<file path="src/rtl/branch_resolve_pkg.sv">
// branch_resolve_pkg: compare codes, branch conditions and resolver states
package branch_resolve_pkg;
  localparam logic [1:0] COMP_EQ  = 2'b00;
  localparam logic [1:0] COMP_LE  = 2'b01;
  localparam logic [1:0] COMP_GE  = 2'b10;
  localparam logic [1:0] COMP_INV = 2'b11;
  typedef enum logic [2:0] {
    BR_NEVER, BR_ALWAYS, BR_EQ, BR_NE, BR_LT, BR_GE, BR_LE, BR_GT
  } br_cond_t;
  typedef enum logic {BRS_IDLE, BRS_HOLD} brs_state_t;
endpackage

</file>
<file path="src/rtl/branch_resolve_cond_eval.sv">
// branch_resolve_cond_eval: combinational condition-code evaluation against compare flags
module branch_resolve_cond_eval
  import branch_resolve_pkg::*;
(
  input  logic [1:0] flags,
  input  logic       flags_valid,
  input  logic [2:0] cond,
  output logic       taken
);
  logic eq, lt, gt;
  always_comb begin
    eq = flags == COMP_EQ;
    lt = flags == COMP_LE;
    gt = flags == COMP_GE;
    taken = cond == BR_ALWAYS ? 1'b1 :
            !flags_valid      ? 1'b0 :
            cond == BR_EQ     ? eq :
            cond == BR_NE     ? !eq :
            cond == BR_LT     ? lt :
            cond == BR_GE     ? eq || gt :
            cond == BR_LE     ? eq || lt :
            cond == BR_GT     ? gt : 1'b0;
  end
endmodule

</file>
<file path="src/rtl/branch_resolve.sv">
// branch_resolve: flags register, conditional-jump evaluation and held PC redirect with flush
module branch_resolve
  import branch_resolve_pkg::*;
#(
  parameter int CPU_WIDTH = 16,
  parameter int CNT_WIDTH = 16
) (
  input  logic                 clk,
  input  logic                 rst_n,
  input  logic                 cmp_we,
  input  logic [1:0]           cmp_in,
  input  logic                 br_valid,
  output logic                 br_ready,
  input  logic [2:0]           br_cond,
  input  logic [CPU_WIDTH-1:0] br_target,
  output logic                 redirect_valid,
  input  logic                 redirect_ready,
  output logic [CPU_WIDTH-1:0] redirect_pc,
  output logic                 flush,
  output logic [1:0]           flags,
  output logic                 flags_valid,
  output logic [CNT_WIDTH-1:0] taken_cnt
);
  brs_state_t state;
  logic [1:0] eff_flags;
  logic       eff_valid, taken;
  // Same-cycle compare result bypasses the flags register
  always_comb begin
    eff_flags = cmp_we ? cmp_in : flags;
    eff_valid = cmp_we ? cmp_in != COMP_INV : flags_valid;
    br_ready  = state == BRS_IDLE;
  end
  branch_resolve_cond_eval u_cond_eval (
    .flags       (eff_flags),
    .flags_valid (eff_valid),
    .cond        (br_cond),
    .taken       (taken)
  );
  always_ff @(posedge clk) begin
    if (!rst_n) begin
      state          <= BRS_IDLE;
      flags          <= COMP_INV;
      flags_valid    <= 1'b0;
      redirect_valid <= 1'b0;
      redirect_pc    <= '0;
      flush          <= 1'b0;
      taken_cnt      <= '0;
    end else begin
      flush <= 1'b0;
      if (cmp_we) begin
        flags       <= cmp_in;
        flags_valid <= cmp_in != COMP_INV;
      end
      if (state == BRS_IDLE) begin
        if (br_valid && taken) begin
          redirect_valid <= 1'b1;
          redirect_pc    <= br_target;
          flush          <= 1'b1;
          taken_cnt      <= taken_cnt + 1'b1;
          state          <= BRS_HOLD;
        end
      end else if (redirect_ready) begin
        redirect_valid <= 1'b0;
        state          <= BRS_IDLE;
      end
    end
  end
endmodule

</file>
<file path="config.mk">
export PLATFORM = asap7
export DESIGN_NAME = branch_resolve
export DESIGN_NICKNAME = d
export VERILOG_FILES = /design/src/rtl/branch_resolve_pkg.sv /design/src/rtl/branch_resolve_cond_eval.sv /design/src/rtl/branch_resolve.sv
export SDC_FILE = /design/constraint.sdc
export NUM_CORES = 1
export LEC_CHECK = 0
export BUFFER_PORTS_ARGS = -buffer_cell BUFx2_ASAP7_75t_R
export CAP_MARGIN = 10
export CORE_MARGIN = 1
export CORE_UTILIZATION = 29
export CORNER = BC
export DETAILED_ROUTE_END_ITERATION = 12
export SYNTH_ARGS = -nofsm -noshare
export SYNTH_HDL_FRONTEND = slang
export SYNTH_SLANG_ARGS = --single-unit
</file>
<file path="constraint.sdc">
# times in ps, capacitances in fF
create_clock -name clk -period 690 [get_ports clk]
set_input_delay 69 -clock clk [delete_from_list [all_inputs] [get_ports clk]]
set_output_delay 69 -clock clk [all_outputs]
set_load 2 [all_outputs]
</file>
* Word-level counts from Yosys, hierarchy flattened *
Cells that the tools add are included.

word-level totals
  flip-flop bits (word level) = 38

operators by class
  add/sub/neg operators = 1
  eq/ne operators = 11
  mux-type cells = 16
  bitwise operators = 2
  reductions and logical operators = 9

operators by type and width
  operator                 count
  $add A16 B1 Y16 const B  1
  $mux W1                  15
  $eq A3 B3 Y1 const B     4
  $eq A3 B2 Y1 const B     2
  $ne A2 B2 Y1 const B     2
  $reduce_and A2 Y1        2
  $eq A3 B1 Y1 const B     1
  $eq A2 B1 Y1 const B     1
  $eq A2 B2 Y1 const B     1
  $logic_not A2 Y1         1
  $logic_or A1 B1 Y1       2
  $mux W2                  1
  $not A1 Y1               2
  $reduce_bool A2 Y1       1
  $reduce_or A2 Y1         1
  $logic_and A1 B1 Y1      1
  $logic_not A1 Y1         1

* Logic depth before layout (Yosys ltp) *
Gate-level depths: netlist of run 1.

  depth in word-level cells = 13
  depth in mapped cells = 9
  gate-level depth less buffers = 6

* Hierarchy *
Synthesis of run 1 repeated with hierarchy kept, for this count alone.

unflattened totals
  cells, all modules = 198
  area, all modules = 24.713 um^2

modules (own cells, without submodules)
  module                    times used  cells an instance  area an instance (um^2)  seq. area each (um^2)
  branch_resolve            1           190                23.999                   11.081
  branch_resolve_cond_eval  1           8                  0.714                    0.000

* Least setup slack after synthesis of run 1 *
No wires, ideal clock.

  path type = input to register
  start point = input port cmp_we
  end point = register taken_cnt[0]
  setup time = 15.0 ps
  arrival time = 244.2 ps
  data required time = 675.0 ps
  slack = 430.7 ps
  stages = 9
  buffers on the path = 3
  path through = BUFx3 > OR2x2 > AOI21x1 > OR4x1 > AO21x1 > BUFx3 > BUFx2 > XNOR2x2 > AND2x2

between the ends
  longest elaborated chain between the ends = 12

RTL lines
  what                                           line                                                            source
  start, declared                                branch_resolve.sv:10                                            input logic cmp_we,
  $mux W2                                        --
  $eq A2 B2 Y1, or another cell as far along     branch_resolve_cond_eval.sv:14                                  gt = flags == COMP_GE;
  $mux W1 or $logic_or A1 B1 Y1 (tied branches)  branch_resolve_cond_eval.sv:22, branch_resolve_cond_eval.sv:21
  $mux W1                                        branch_resolve_cond_eval.sv:21                                  cond == BR_LE ? eq || lt :
  $mux W1                                        branch_resolve_cond_eval.sv:20                                  cond == BR_GE ? eq || gt :
  $mux W1                                        branch_resolve_cond_eval.sv:19                                  cond == BR_LT ? lt :
  $mux W1                                        branch_resolve_cond_eval.sv:18                                  cond == BR_NE ? !eq :
  $mux W1                                        branch_resolve_cond_eval.sv:17                                  cond == BR_EQ ? eq :
  $mux W1 *                                      branch_resolve_cond_eval.sv:16                                  !flags_valid ? 1'b0 :
  $mux W1 *                                      branch_resolve_cond_eval.sv:15                                  taken = cond == BR_ALWAYS ? 1'b1 :
  $logic_and A1 B1 Y1 *                          branch_resolve.sv:55                                            if (br_valid && taken) begin
  $reduce_and A2 Y1 (no source line) *           --
  end signal, assigned                           branch_resolve.sv:59                                            taken_cnt <= taken_cnt + 1'b1;
  end, declared                                  branch_resolve.sv:22                                            output logic [CNT_WIDTH-1:0] taken_cnt

Mark *: on every way between the ends. The rest lies on a longest branch, timed or not.
A chain may end at the register's enable or synchronous reset.

* Worst setup path after layout of run 1 *
  start point = input port cmp_we
  end point = register redirect_pc[9]

between the ends
  longest elaborated chain between the ends = 12

RTL lines
  what                                           line                                                            source
  $mux W2                                        --
  $eq A2 B2 Y1, or another cell as far along     branch_resolve_cond_eval.sv:14
  $mux W1 or $logic_or A1 B1 Y1 (tied branches)  branch_resolve_cond_eval.sv:22, branch_resolve_cond_eval.sv:21
  $mux W1                                        branch_resolve_cond_eval.sv:21
  $mux W1                                        branch_resolve_cond_eval.sv:20
  $mux W1                                        branch_resolve_cond_eval.sv:19
  $mux W1                                        branch_resolve_cond_eval.sv:18
  $mux W1                                        branch_resolve_cond_eval.sv:17
  $mux W1 *                                      branch_resolve_cond_eval.sv:16
  $mux W1 *                                      branch_resolve_cond_eval.sv:15
  $logic_and A1 B1 Y1 *                          branch_resolve.sv:55
  $reduce_and A2 Y1 (no source line) *           --
  end signal, assigned                           branch_resolve.sv:57                                            redirect_pc <= br_target;
  end, declared                                  branch_resolve.sv:18                                            output logic [CPU_WIDTH-1:0] redirect_pc,

Marked as above.

==> impl_metrics.tcl, run 1 <==
set metrics [dict create \
    cts_tree "built" \
    slowest_stage "AO21x1_ASAP7_75t_R" \
    mostFrequentLayoutCell "BUFx2_ASAP7_75t_R" \
    cts-resized-gates 0 \
    most_frequent_cell_on_the_critical_path "OR2x2_ASAP7_75t_R" \
    cp_slowest_stage_delay_ps 86 \
    synth_sequential_area_ratio_pct 41.9 \
    antenna_left 0 \
    yosys_warnings 1 \
    ff_latch_area_sq_um 11.1 \
    drt_iter0_drc 41 \
    p_sw_uw 43.4 \
    port_buffers 63 \
    tightestPinTransition_ps 204 \
    worstSkewPairLatency_ps 39 \
    combPwrFrac_pct 16.7 \
    final_min_period_over_clock_period_pct 40.5 \
    worst_path_class_setup "input pin to flip-flop" \
    design.portCount 64 \
    cts.root.buffer_cell "BUFx2_ASAP7_75t_R" \
    grt.overflow.total 0 \
    worst_path_clk_slew_ps 26 \
    worst_ir_drop_vdd_v 0.000919 \
    critical_path_buf_inv_count 1 \
    async_flop_share_pct 0 \
    ys_ff_latch 38 \
    power.share.clock_pct 26.9 \
    routed_via_density 5.61 \
    route.final.wire_length_um 504 \
    n_fill_cell 473 \
    finalNetCount 295 \
    num_vias 1906 \
    fp.coreArea_sq_um 89.8 \
    worst-path-max-fanout 37 \
    maximum_number_of_pins_on_one_net_before_global_route_repair 40 \
    grt_use_total_pct 4.71 \
    holdCritPathClass "input pin to flip-flop" \
    post_cts_hold_buffer_count 0 \
    finalNonFillerCells 340 \
    drt-wirelength-per-cell_um 1.48 \
    report.final.setup_viol 0 \
    cp_data_required_time_ps 728 \
    grt_setup_unrepaired "no" \
    post-place-cells 332 \
    max_freq_ghz 3.58 \
    post_cts_setup_repair_buffer_count 0 \
    powerDensity_mw_per_mm2 4860 \
    internal-power_uw 115 \
    max-cap-violations 0 \
    synth_ff_type "DFFHQNx1_ASAP7_75t_R" \
    share_of_layout_cells_above_drive_strength_1_pct 50.4 \
    fp.dieW_um 11.5 \
    die-height_um 11.5 \
    finalWeightedCongestion 0.509 \
    remaining_drc_errors 0 \
    worstPathCellList "BUFx2 > OR2x2 > AOI21x1 > OR4x1 > AO21x1 > OR2x2 > OA211x2" \
    antenna-diode-count 0 \
    grt_pass1_wl_um 818 \
    arrival_ps 318 \
    count_of_standard_cell_rows 35 \
    cts.sink_count 38 \
    synth_nets 238 \
    start_util_pct 29.4 \
    period_needed_ps 280 \
    h_tree_depth 2 \
    path_delay_family "compound AO/OA/AOI/OAI gates" \
    syn_area_sq_um 26.4 \
    leakage_nw 20.5 \
    run_status "completed" \
    cp-start-kind "input pin" \
    fin_setup_tns_ps 0 \
    hold_viol 0 \
    vias_in_the_first_global_route 1896 \
    hpwl_um 360 \
    synthesis.area_per_instance_sq_um 0.125 \
    timing.critical_path.to_type "flip-flop" \
    die-area_sq_um 133 \
    clk_path_buf_depth 2 \
    areaGrowthSynthToFinish_pct 23.6 \
    multi_input_comb_area_sq_um 12.3 \
    final.setup_skew_ps 3.09 \
    synthCells 212 \
    post_synth_num_cell_types 29 \
    detail_route.first_pass.iterations 3 \
    worst_hold_slack_ps 48.5 \
    portion_of_total_power_attributed_to_sequential_cells_pct 56.4 \
    final_cell_mix "BUFx2_ASAP7_75t_R, INVx1_ASAP7_75t_R, DFFHQNx1_ASAP7_75t_R" \
    cts_inserted_buffers 5 \
    slew_headroom_pct 36.1 \
    final_max_slew_viol_count 0 \
    p_sw_share_pct 27.3 \
]
cells in the mapped netlist (3+ instances only):
master,number,area (sq um)
AND2x2_ASAP7_75t_R,4,0.350
AND3x1_ASAP7_75t_R,6,0.525
AND4x1_ASAP7_75t_R,3,0.306
AO21x1_ASAP7_75t_R,5,0.437
BUFx2_ASAP7_75t_R,11,0.802
DFFHQNx1_ASAP7_75t_R,38,11.1
INVx1_ASAP7_75t_R,48,2.10
NAND2x1_ASAP7_75t_R,6,0.525
NOR2x1_ASAP7_75t_R,4,0.350
OA211x2_ASAP7_75t_R,27,3.15
OA21x2_ASAP7_75t_R,4,0.408
OAI21x1_ASAP7_75t_R,8,0.933
OR2x2_ASAP7_75t_R,18,1.57
OR3x1_ASAP7_75t_R,5,0.437
OR4x1_ASAP7_75t_R,4,0.408
tightest hold or removal path: cells and delay by family:
kind                   cells  cell delay, ps
AOI/OAI and AO/OA          1              15
buffers and inverters      1              11
and+or+nand+nor            1               6
cells by family (layout without fill, tap and decap cells):
kind of cell           after synthesis  count (layout)  synth area share [%]
flip-flops                          38              38                  41.9
AO/OA/AOI/OAI                       52              52                  23.9
AND/OR/NAND/NOR                     60              60                  22.0
buffers and inverters               61             119                  11.6
XOR/XNOR                             1               1                 0.607
registers in the layout (all words and copies together) (netlist names):
| name | flops |
|---|---|
| redirect_pc | 16 |
| taken_cnt | 16 |
| flags | 2 |
| flags_valid | 1 |
| flush | 1 |
| redirect_valid | 1 |
| state | 1 |
worst paths after layout:
path                                     start                           end  slack, ps  cells past startpoint
setup / recovery                        cmp_we   redirect_pc[9]$_SDFFE_PN0P_        410                      7
hold / removal                  redirect_ready              state$_SDFF_PN0_         49                      3
setup reg to reg           flags[0]$_SDFF_PN1_   redirect_pc[9]$_SDFFE_PN0P_        417                      6
hold reg to reg   redirect_pc[14]$_SDFFE_PN0P_  redirect_pc[14]$_SDFFE_PN0P_         52                      2
cell type report:
| cell class | count | share of cell area, % |
|---|---|---|
| Multi-Input combinational cell | 113 | 37.6 |
| Sequential cell | 38 | 33.9 |
| Timing Repair Buffer | 63 | 14.1 |
| Inverter | 48 | 6.43 |
| Tap cell | 70 | 6.25 |
| Clock buffer | 7 | 1.56 |
| Clock inverter | 1 | 0.223 |
stage by stage:
stage / total power, mW / util, % / worst slack (ps) / cell area (sq um)
finish: 0.159 / 36.4 / 410 / 32.7
global route: 0.164 / 36.4 / 404 / 32.7
CTS: 0.161 / 36.4 / 414 / 32.7
detailed placement: 0.120 / 35.7 / 364 / 32.1
global placement: 0.119 / 35.7 / 366 / 32.1
floorplan: 0.111 / - / 431 / 26.4
routing by layer:
layer  up-vias  wire, um  track usage (%)
M1         809         -                -
M3          89       215             8.45
M4          40        44             2.50
M5           0        27             1.72
M6           0         0                0
M7           -         0                0
M2         968       216             10.5
power groups by stage:
stage                     logic (mW)  registers (mW)  clock network, mW
after detailed placement      0.0268          0.0928                  0
final                         0.0266          0.0894             0.0427
after floorplan               0.0187          0.0927                  0
after global routing          0.0281          0.0897             0.0465
after global placement        0.0267          0.0928                  0
after CTS                     0.0269          0.0895             0.0443
(Power assumes the default switching activity.)
==> run 2, diff against run 1 <==
--- a/config.mk
+++ b/config.mk
@@ -5,6 +5,7 @@
 export SDC_FILE = /design/constraint.sdc
 export NUM_CORES = 1
 export LEC_CHECK = 0
+export ABC_AREA = 1
 export BUFFER_PORTS_ARGS = -buffer_cell BUFx2_ASAP7_75t_R
 export CAP_MARGIN = 10
 export CORE_MARGIN = 1
==> constraint.sdc (replaced) <==
# times in ps, capacitances in fF
create_clock -name clk -period 240 [get_ports clk]
set_input_delay 24 -clock clk [delete_from_list [all_inputs] [get_ports clk]]
set_output_delay 24 -clock clk [all_outputs]
set_load 2 [all_outputs]
==> run 2 against run 1 <==
  * Clock power rose to 3.0 times the previous value
  * Worst setup slack lost 370 ps
  * Sequential share of layout area decreased by 6.5 points
  * Clock skew grew 0.28 ps
  * Power rose to 3.0 times the previous value
  * Area after synthesis is 22% higher
  * Routed wire length grew 21%
  * Register-to-register slack worse by 380 ps
  * Flip-flop and latch count did not move
  * First-iteration DRC count fell by 29%
  * Final cell count up 23%
  * Clock-buffer cell count shrank 2
  * Largest power group unchanged
==> impl_metrics.tcl, run 2 <==
set metrics [dict create \
    run_status "completed" \
    grt_use_total_pct 5.02 \
    routed_via_density 5.36 \
    synthTopCellsByCount "INVx1_ASAP7_75t_R, NAND2x1_ASAP7_75t_R, DFFHQNx1_ASAP7_75t_R" \
    internal-power_uw 323 \
    worst-path-max-fanout 4 \
    count_of_standard_cell_rows 38 \
    detail_route.first_pass.iterations 2 \
    post-place-cells 393 \
    fp.coreArea_sq_um 108 \
    grt_pass1_wl_mm 1.05 \
    cp.depth 8 \
    n_fill_cell 556 \
    final_min_period_over_clock_period_pct 85.2 \
    worstPathCellList "NOR2x1 > NAND2x1 > NOR2x1 > NAND2x1 > NOR2x1 > XOR2x2 > NAND2x1 > AOI21x1" \
    drt_iter0_drc 29 \
    clk_path_buf_depth 2 \
    cp_slowest_stage_delay_ps 52 \
    async_flop_share_pct 0 \
    worstSkewPairLatency_ps 40 \
    yosys_warnings 1 \
    p_sw_share_pct 33.0 \
    synthesis.area_per_instance_sq_um 0.123 \
    synth_ff_type "DFFHQNx1_ASAP7_75t_R" \
    share_of_layout_cells_above_drive_strength_1_pct 34.5 \
    cts.sink_count 38 \
    r2r_cells 8 \
    vias_in_the_first_global_route 2381 \
    synth_largest_area_cell "DFFHQNx1_ASAP7_75t_R" \
    route.final.wire_length_um 611 \
    post_layout_inst_area_sq_um 40.4 \
    worst_path_clk_slew_ps 29 \
    portion_of_total_power_attributed_to_sequential_cells_pct 52.5 \
    cts-resized-gates 0 \
    cts.root.buffer_cell "BUFx2_ASAP7_75t_R" \
    worst_hold_slack_ps 2.24 \
    synth_nets 288 \
    grt_setup_unrepaired "no" \
    drt-wirelength-per-cell_um 1.46 \
    largest_registers "redirect_pc x16, taken_cnt x16, flags x2" \
    share_of_yosys_cell_area_claimed_by_the_top_area_cell_type_pct 34.3 \
    critical_path_buf_inv_count 0 \
    timing.hold.worst_path_depth 3 \
    post_cts_setup_repair_buffer_count 0 \
    max-cap-violations 0 \
    grt.overflow.total 0 \
    hold_viol 0 \
    fin_setup_tns_ps 0 \
    timing.critical_path.to_type "flip-flop" \
    slowest_stage "DFFHQNx1_ASAP7_75t_R" \
    cts_tree "built" \
    holdCritPathClass "input pin to flip-flop" \
    maximum_number_of_pins_on_one_net_before_global_route_repair 34 \
    ys_ff_latch 38 \
    tightestPinTransition_ps 112 \
    remaining_drc_errors 0 \
    multi_input_comb_area_sq_um 18.0 \
    port_buffers 63 \
    ff_latch_area_sq_um 11.1 \
    die-area_sq_um 158 \
    post_synth_main_area_contributors "DFFHQNx1_ASAP7_75t_R, OAI21x1_ASAP7_75t_R, AOI21x1_ASAP7_75t_R" \
    start_util_pct 29.9 \
    placement.cell_area_sq_um 38.5 \
    hpwl_um 449 \
    finalNetCount 367 \
    combPwrFrac_pct 20.6 \
    final.setup_skew_ps 3.37 \
    post_synth_num_cell_types 18 \
    cts_inserted_buffers 5 \
    post_cts_hold_buffer_count 17 \
    period_needed_ps 204 \
    fp.dieW_um 12.6 \
    slew_headroom_pct 65.1 \
    worst_path_class_setup "flip-flop to flip-flop" \
    h_tree_depth 2 \
    arrival_ps 233 \
    areaGrowthSynthToFinish_pct 24.9 \
    antenna-diode-count 0 \
    finalNonFillerCells 418 \
    p_sw_uw 159 \
    synth_sequential_area_ratio_pct 34.3 \
    synthCells 262 \
    cp_data_required_time_ps 269 \
    syn_area_sq_um 32.3 \
    design.portCount 64 \
    leakage_nw 24.0 \
    final_cell_mix "BUFx2_ASAP7_75t_R, INVx1_ASAP7_75t_R, NAND2x1_ASAP7_75t_R" \
    report.final.setup_viol 0 \
    finalWeightedCongestion 0.482 \
    final_max_slew_viol_count 0 \
    pre_cts_ws_ps 30.0 \
    path_delay_family "simple AND/OR/NAND/NOR gates" \
    num_vias 2242 \
    die-height_um 12.6 \
    antenna_left 0 \
    yosys.cell_count.top_type "INVx1_ASAP7_75t_R" \
    max_freq_ghz 4.89 \
    powerDensity_mw_per_mm2 11900 \
    cp-start-kind "flip-flop" \
    worst_ir_drop_vdd_v 0.00414 \
    least_setup_slack_across_all_paths_after_layout_ps 35.6 \
    power.share.clock_pct 26.8 \
    mostFrequentLayoutCell "BUFx2_ASAP7_75t_R" \
]
run 2: changes by cell type after synthesis, sizes merged, moves of 6 or more:
cell	previous run	this run
OR4	6	0
OR2	20	1
OAI21	8	37
XOR2	0	14
AO21	6	0
AOI21	2	35
OA211	27	0
NOR2	4	17
NAND2	6	45
run 2: worst register-to-register path: stages, from the launching register on:
cell and delay, ps:
DFFHQNx1_ASAP7_75t_R 52, NOR2x1_ASAP7_75t_R 15, NAND2x1_ASAP7_75t_R 23, NOR2x1_ASAP7_75t_R 26, NAND2x1_ASAP7_75t_R 23, NOR2x1_ASAP7_75t_R 12
XOR2x2_ASAP7_75t_R 26, NAND2x1_ASAP7_75t_R 7, AOI21x1_ASAP7_75t_R 9
run 2: final cells by class:
type | instances | share of cell area [%]
clock inverter | 3 | 0.614
timing repair buffer | 86 | 16.0
multi-input combinational | 164 | 44.5
clock buffer | 5 | 0.903
inverter | 46 | 4.98
tap | 76 | 5.49
sequential | 38 | 27.4
run 2: per-stage QoR:
stage	utilization (%)	power [mW]
2_1_floorplan	-	0.333
3_3_place_gp	35.7	0.358
3_5_place_dp	35.7	0.358
4_1_cts	37.4	0.488
6_report	37.4	0.482
5_1_grt	37.4	0.498
run 2: power by group through the flow:
| stage | Sequential, mW | Combinational (mW) | Clock (mW) |
|---|---|---|---|
| finish | 0.253 | 0.0996 | 0.129 |
| global route | 0.254 | 0.106 | 0.139 |
| CTS | 0.253 | 0.101 | 0.134 |
| detailed placement | 0.263 | 0.0950 | 0 |
| global placement | 0.263 | 0.0952 | 0 |
| floorplan | 0.263 | 0.0708 | 0 |
run 2: kinds of logic (layout without fill, tap and decap cells):
group / Yosys count / count (layout) / share of synthesized area [%]
compound gates: 75 / 75 / 26.9
simple gates: 75 / 75 / 21.8
flops: 38 / 38 / 34.3
buf+inv: 60 / 140 / 10.1
xor+xnor: 14 / 14 / 6.94
run 2: per-layer routing:
layer | up-vias | track usage (%) | wire length [um]
M6 | 0 | 0 | 0
M3 | 81 | 9.14 | 272
M7 | - | 0 | 0
M4 | 41 | 2.05 | 42
M2 | 1154 | 11.4 | 262
M5 | 0 | 2.11 | 34
M1 | 966 | - | -
run 2: path summary, 6_finish.rpt:
path	from	endpoint	slack, ps
setup / recovery	taken_cnt[1]$_SDFFE_PN0P_	taken_cnt[11]$_SDFFE_PN0P_	36
hold / removal	redirect_ready	state$_SDFF_PN0_	2
setup reg to reg	taken_cnt[1]$_SDFFE_PN0P_	taken_cnt[11]$_SDFFE_PN0P_	36
hold reg to reg	redirect_pc[9]$_SDFFE_PN0P_	redirect_pc[9]$_SDFFE_PN0P_	44
==> run 3, diff against run 2 <==
--- a/config.mk
+++ b/config.mk
@@ -5,7 +5,6 @@
 export SDC_FILE = /design/constraint.sdc
 export NUM_CORES = 1
 export LEC_CHECK = 0
-export ABC_AREA = 1
 export BUFFER_PORTS_ARGS = -buffer_cell BUFx2_ASAP7_75t_R
 export CAP_MARGIN = 10
 export CORE_MARGIN = 1
==> run 3 against run 2 <==
  * Critical path depth decreased by 2
  * Via count decreased by 13%
  * Clock power increased by 8%
  * Worst hold slack improved by 1.6 ps
  * Clock-buffer cell count increased by 3
  * Sequential share of layout area increased by 5.6 points
  * Die area decreased by 15%
  * Final cell count decreased by 17%
  * First-iteration DRC count increased by 10%
==> impl_metrics.tcl, run 3 (same netlist as run 1, synthesis figures left out) <==
set metrics [dict create \
    timing.critical_path.to_type "flip-flop" \
    drt-wirelength-per-cell_um 1.48 \
    final_cell_mix "BUFx2_ASAP7_75t_R, INVx1_ASAP7_75t_R, DFFHQNx1_ASAP7_75t_R" \
    cp_slowest_stage_delay_ps 47 \
    cts-resized-gates 0 \
    max_freq_ghz 4.39 \
    maximum_number_of_pins_on_one_net_before_global_route_repair 40 \
    grt_setup_unrepaired "no" \
    count_of_standard_cell_rows 35 \
    start_util_pct 29.4 \
    fin_setup_tns_ps 0 \
    slew_headroom_pct 70.2 \
    p_sw_uw 125 \
    powerDensity_mw_per_mm2 14100 \
    cts.sink_count 38 \
    port_buffers 63 \
    worst_hold_slack_ps 3.82 \
    ff_latch_area_sq_um 11.1 \
    die-height_um 11.5 \
    worst_ir_drop_vdd_v 0.00338 \
    die-area_sq_um 133 \
    h_tree_depth 2 \
    routed_via_density 5.61 \
    cp-start-kind "flip-flop" \
    hold_viol 0 \
    grt_use_total_pct 4.88 \
    final_max_slew_viol_count 0 \
    final_min_period_over_clock_period_pct 94.8 \
    largest_registers "redirect_pc x16, taken_cnt x16, flags x2" \
    routedLengthm2_um 227 \
    cp_data_required_time_ps 281 \
    final_core_utilization_pct 37.4 \
    finalWeightedCongestion 0.500 \
    route.final.wire_length_um 514 \
    internal-power_uw 350 \
    period_needed_ps 228 \
    m3_wl_post_dr_um 217 \
    n_fill_cell 473 \
    mostFrequentLayoutCell "BUFx2_ASAP7_75t_R" \
    combPwrFrac_pct 16.5 \
    fp.dieW_um 11.5 \
    grt_pass1_wl_um 855 \
    critical_path_buf_inv_count 0 \
    cts_inserted_buffers 5 \
    antenna-diode-count 0 \
    num_vias 1952 \
    power.share.clock_pct 29.3 \
    path_delay_family "simple AND/OR/NAND/NOR gates" \
    p_sw_share_pct 26.3 \
    worstPathCellList "OR4x2 > OR4x2 > OR4x1 > OR4x1 > OA211x2 > AO21x2" \
    antenna_left 0 \
    areaGrowthSynthToFinish_pct 27.0 \
    share_of_layout_cells_above_drive_strength_1_pct 51.8 \
    vias_in_the_first_global_route 1977 \
    max-cap-violations 0 \
    finalNetCount 303 \
    report.final.setup_viol 0 \
    hpwl_um 379 \
    post_cts_hold_buffer_count 0 \
    route.m4.wl_um 41 \
    detail_route.first_pass.iterations 3 \
    final.setup_skew_ps 2.98 \
    grt.overflow.total 0 \
    cts.root.buffer_cell "BUFx2_ASAP7_75t_R" \
    holdCritPathClass "input pin to flip-flop" \
    multi_input_comb_area_sq_um 12.3 \
    clk_path_buf_depth 2 \
    post_cts_setup_repair_buffer_count 0 \
    run_status "completed" \
    slowest_stage "DFFHQNx1_ASAP7_75t_R" \
    portion_of_total_power_attributed_to_sequential_cells_pct 54.2 \
    arrival_ps 269 \
    design.portCount 64 \
    worst_path_class_setup "flip-flop to flip-flop" \
    remaining_drc_errors 0 \
    drt_iter0_drc 32 \
    worstSkewPairLatency_ps 38 \
    worst-path-max-fanout 5 \
    worst_path_clk_slew_ps 26 \
    leakage_nw 21.8 \
    cts_tree "built" \
    tightestPinTransition_ps 95.2 \
    fp.coreArea_sq_um 89.8 \
]
## run 3: cell types whose count changed in the layout (fill, tap and decap cells not counted), moves of 4 or more
cell | previous run | this run
AND3x1_ASAP7_75t_R | 1 | 6
AO21x1_ASAP7_75t_R | 0 | 5
AOI21x1_ASAP7_75t_R | 35 | 2
BUFx2_ASAP7_75t_R | 85 | 68
NAND2x1_ASAP7_75t_R | 45 | 6
NOR2x1_ASAP7_75t_R | 15 | 4
OA211x2_ASAP7_75t_R | 0 | 27
OAI21x1_ASAP7_75t_R | 37 | 8
OR2x2_ASAP7_75t_R | 1 | 18
OR4x1_ASAP7_75t_R | 0 | 4
XOR2x2_ASAP7_75t_R | 14 | 0
## run 3: through the flow
step           instance area, sq um  worst slack [ps]  power (mW)  instances
3_5_place_dp                   32.8              9.70       0.346        340
3_3_place_gp                   32.8              11.0       0.346        340
6_report                       33.6              12.4       0.475        348
5_1_grt                        33.6              7.74       0.493        348
4_1_cts                        33.6              13.0       0.480        348
2_1_floorplan                  26.4              5.55       0.320        212
## run 3: power groups by stage
| stage | Clock [mW] | Combinational [mW] | Sequential, mW |
|---|---|---|---|
| 5_1_grt | 0.152 | 0.0831 | 0.258 |
| 6_report | 0.139 | 0.0784 | 0.257 |
| 3_3_place_gp | 0 | 0.0791 | 0.267 |
| 3_5_place_dp | 0 | 0.0793 | 0.267 |
| 2_1_floorplan | 0 | 0.0536 | 0.266 |
| 4_1_cts | 0.144 | 0.0796 | 0.257 |
## run 3: area by class of cell
| class | count | share of cell area [%] |
|---|---|---|
| inverter | 48 | 6.26 |
| multi-input combinational | 113 | 36.6 |
| timing repair buffer | 71 | 15.9 |
| tap | 70 | 6.08 |
| clock buffer | 8 | 2.13 |
| sequential | 38 | 33.0 |
## run 3: path summary, 6_finish.rpt
check / start / to / slack [ps] / depth (start not counted)
max: taken_cnt[0]$_SDFFE_PN0P_ / taken_cnt[15]$_SDFFE_PN0P_ / 12 / 6
min: redirect_ready / state$_SDFF_PN0_ / 4 / 3
max reg2reg: taken_cnt[0]$_SDFFE_PN0P_ / taken_cnt[15]$_SDFFE_PN0P_ / 12 / 6
min reg2reg: redirect_pc[1]$_SDFFE_PN0P_ / redirect_pc[1]$_SDFFE_PN0P_ / 52 / 2
## run 3: worst register-to-register path: cells and delay by family, from the launching register on
kind / cells / stage delay (ps)
DFF: 1 / 47
and+or+nand+nor: 4 / 142
AOI/OAI and AO/OA: 2 / 42
## run 3: metal layers
| layer | up-vias | global-route usage [%] | part of all wire (%) |
|---|---|---|---|
| M2 | 999 | 11.0 | 44 |
| M3 | 92 | 8.82 | 42 |
| M5 | 0 | 1.75 | 5.3 |
| M4 | 36 | 2.50 | 8.0 |
| M6 | 0 | 0 | 0 |
| M1 | 825 | - | - |
| M7 | - | 0 | 0 |
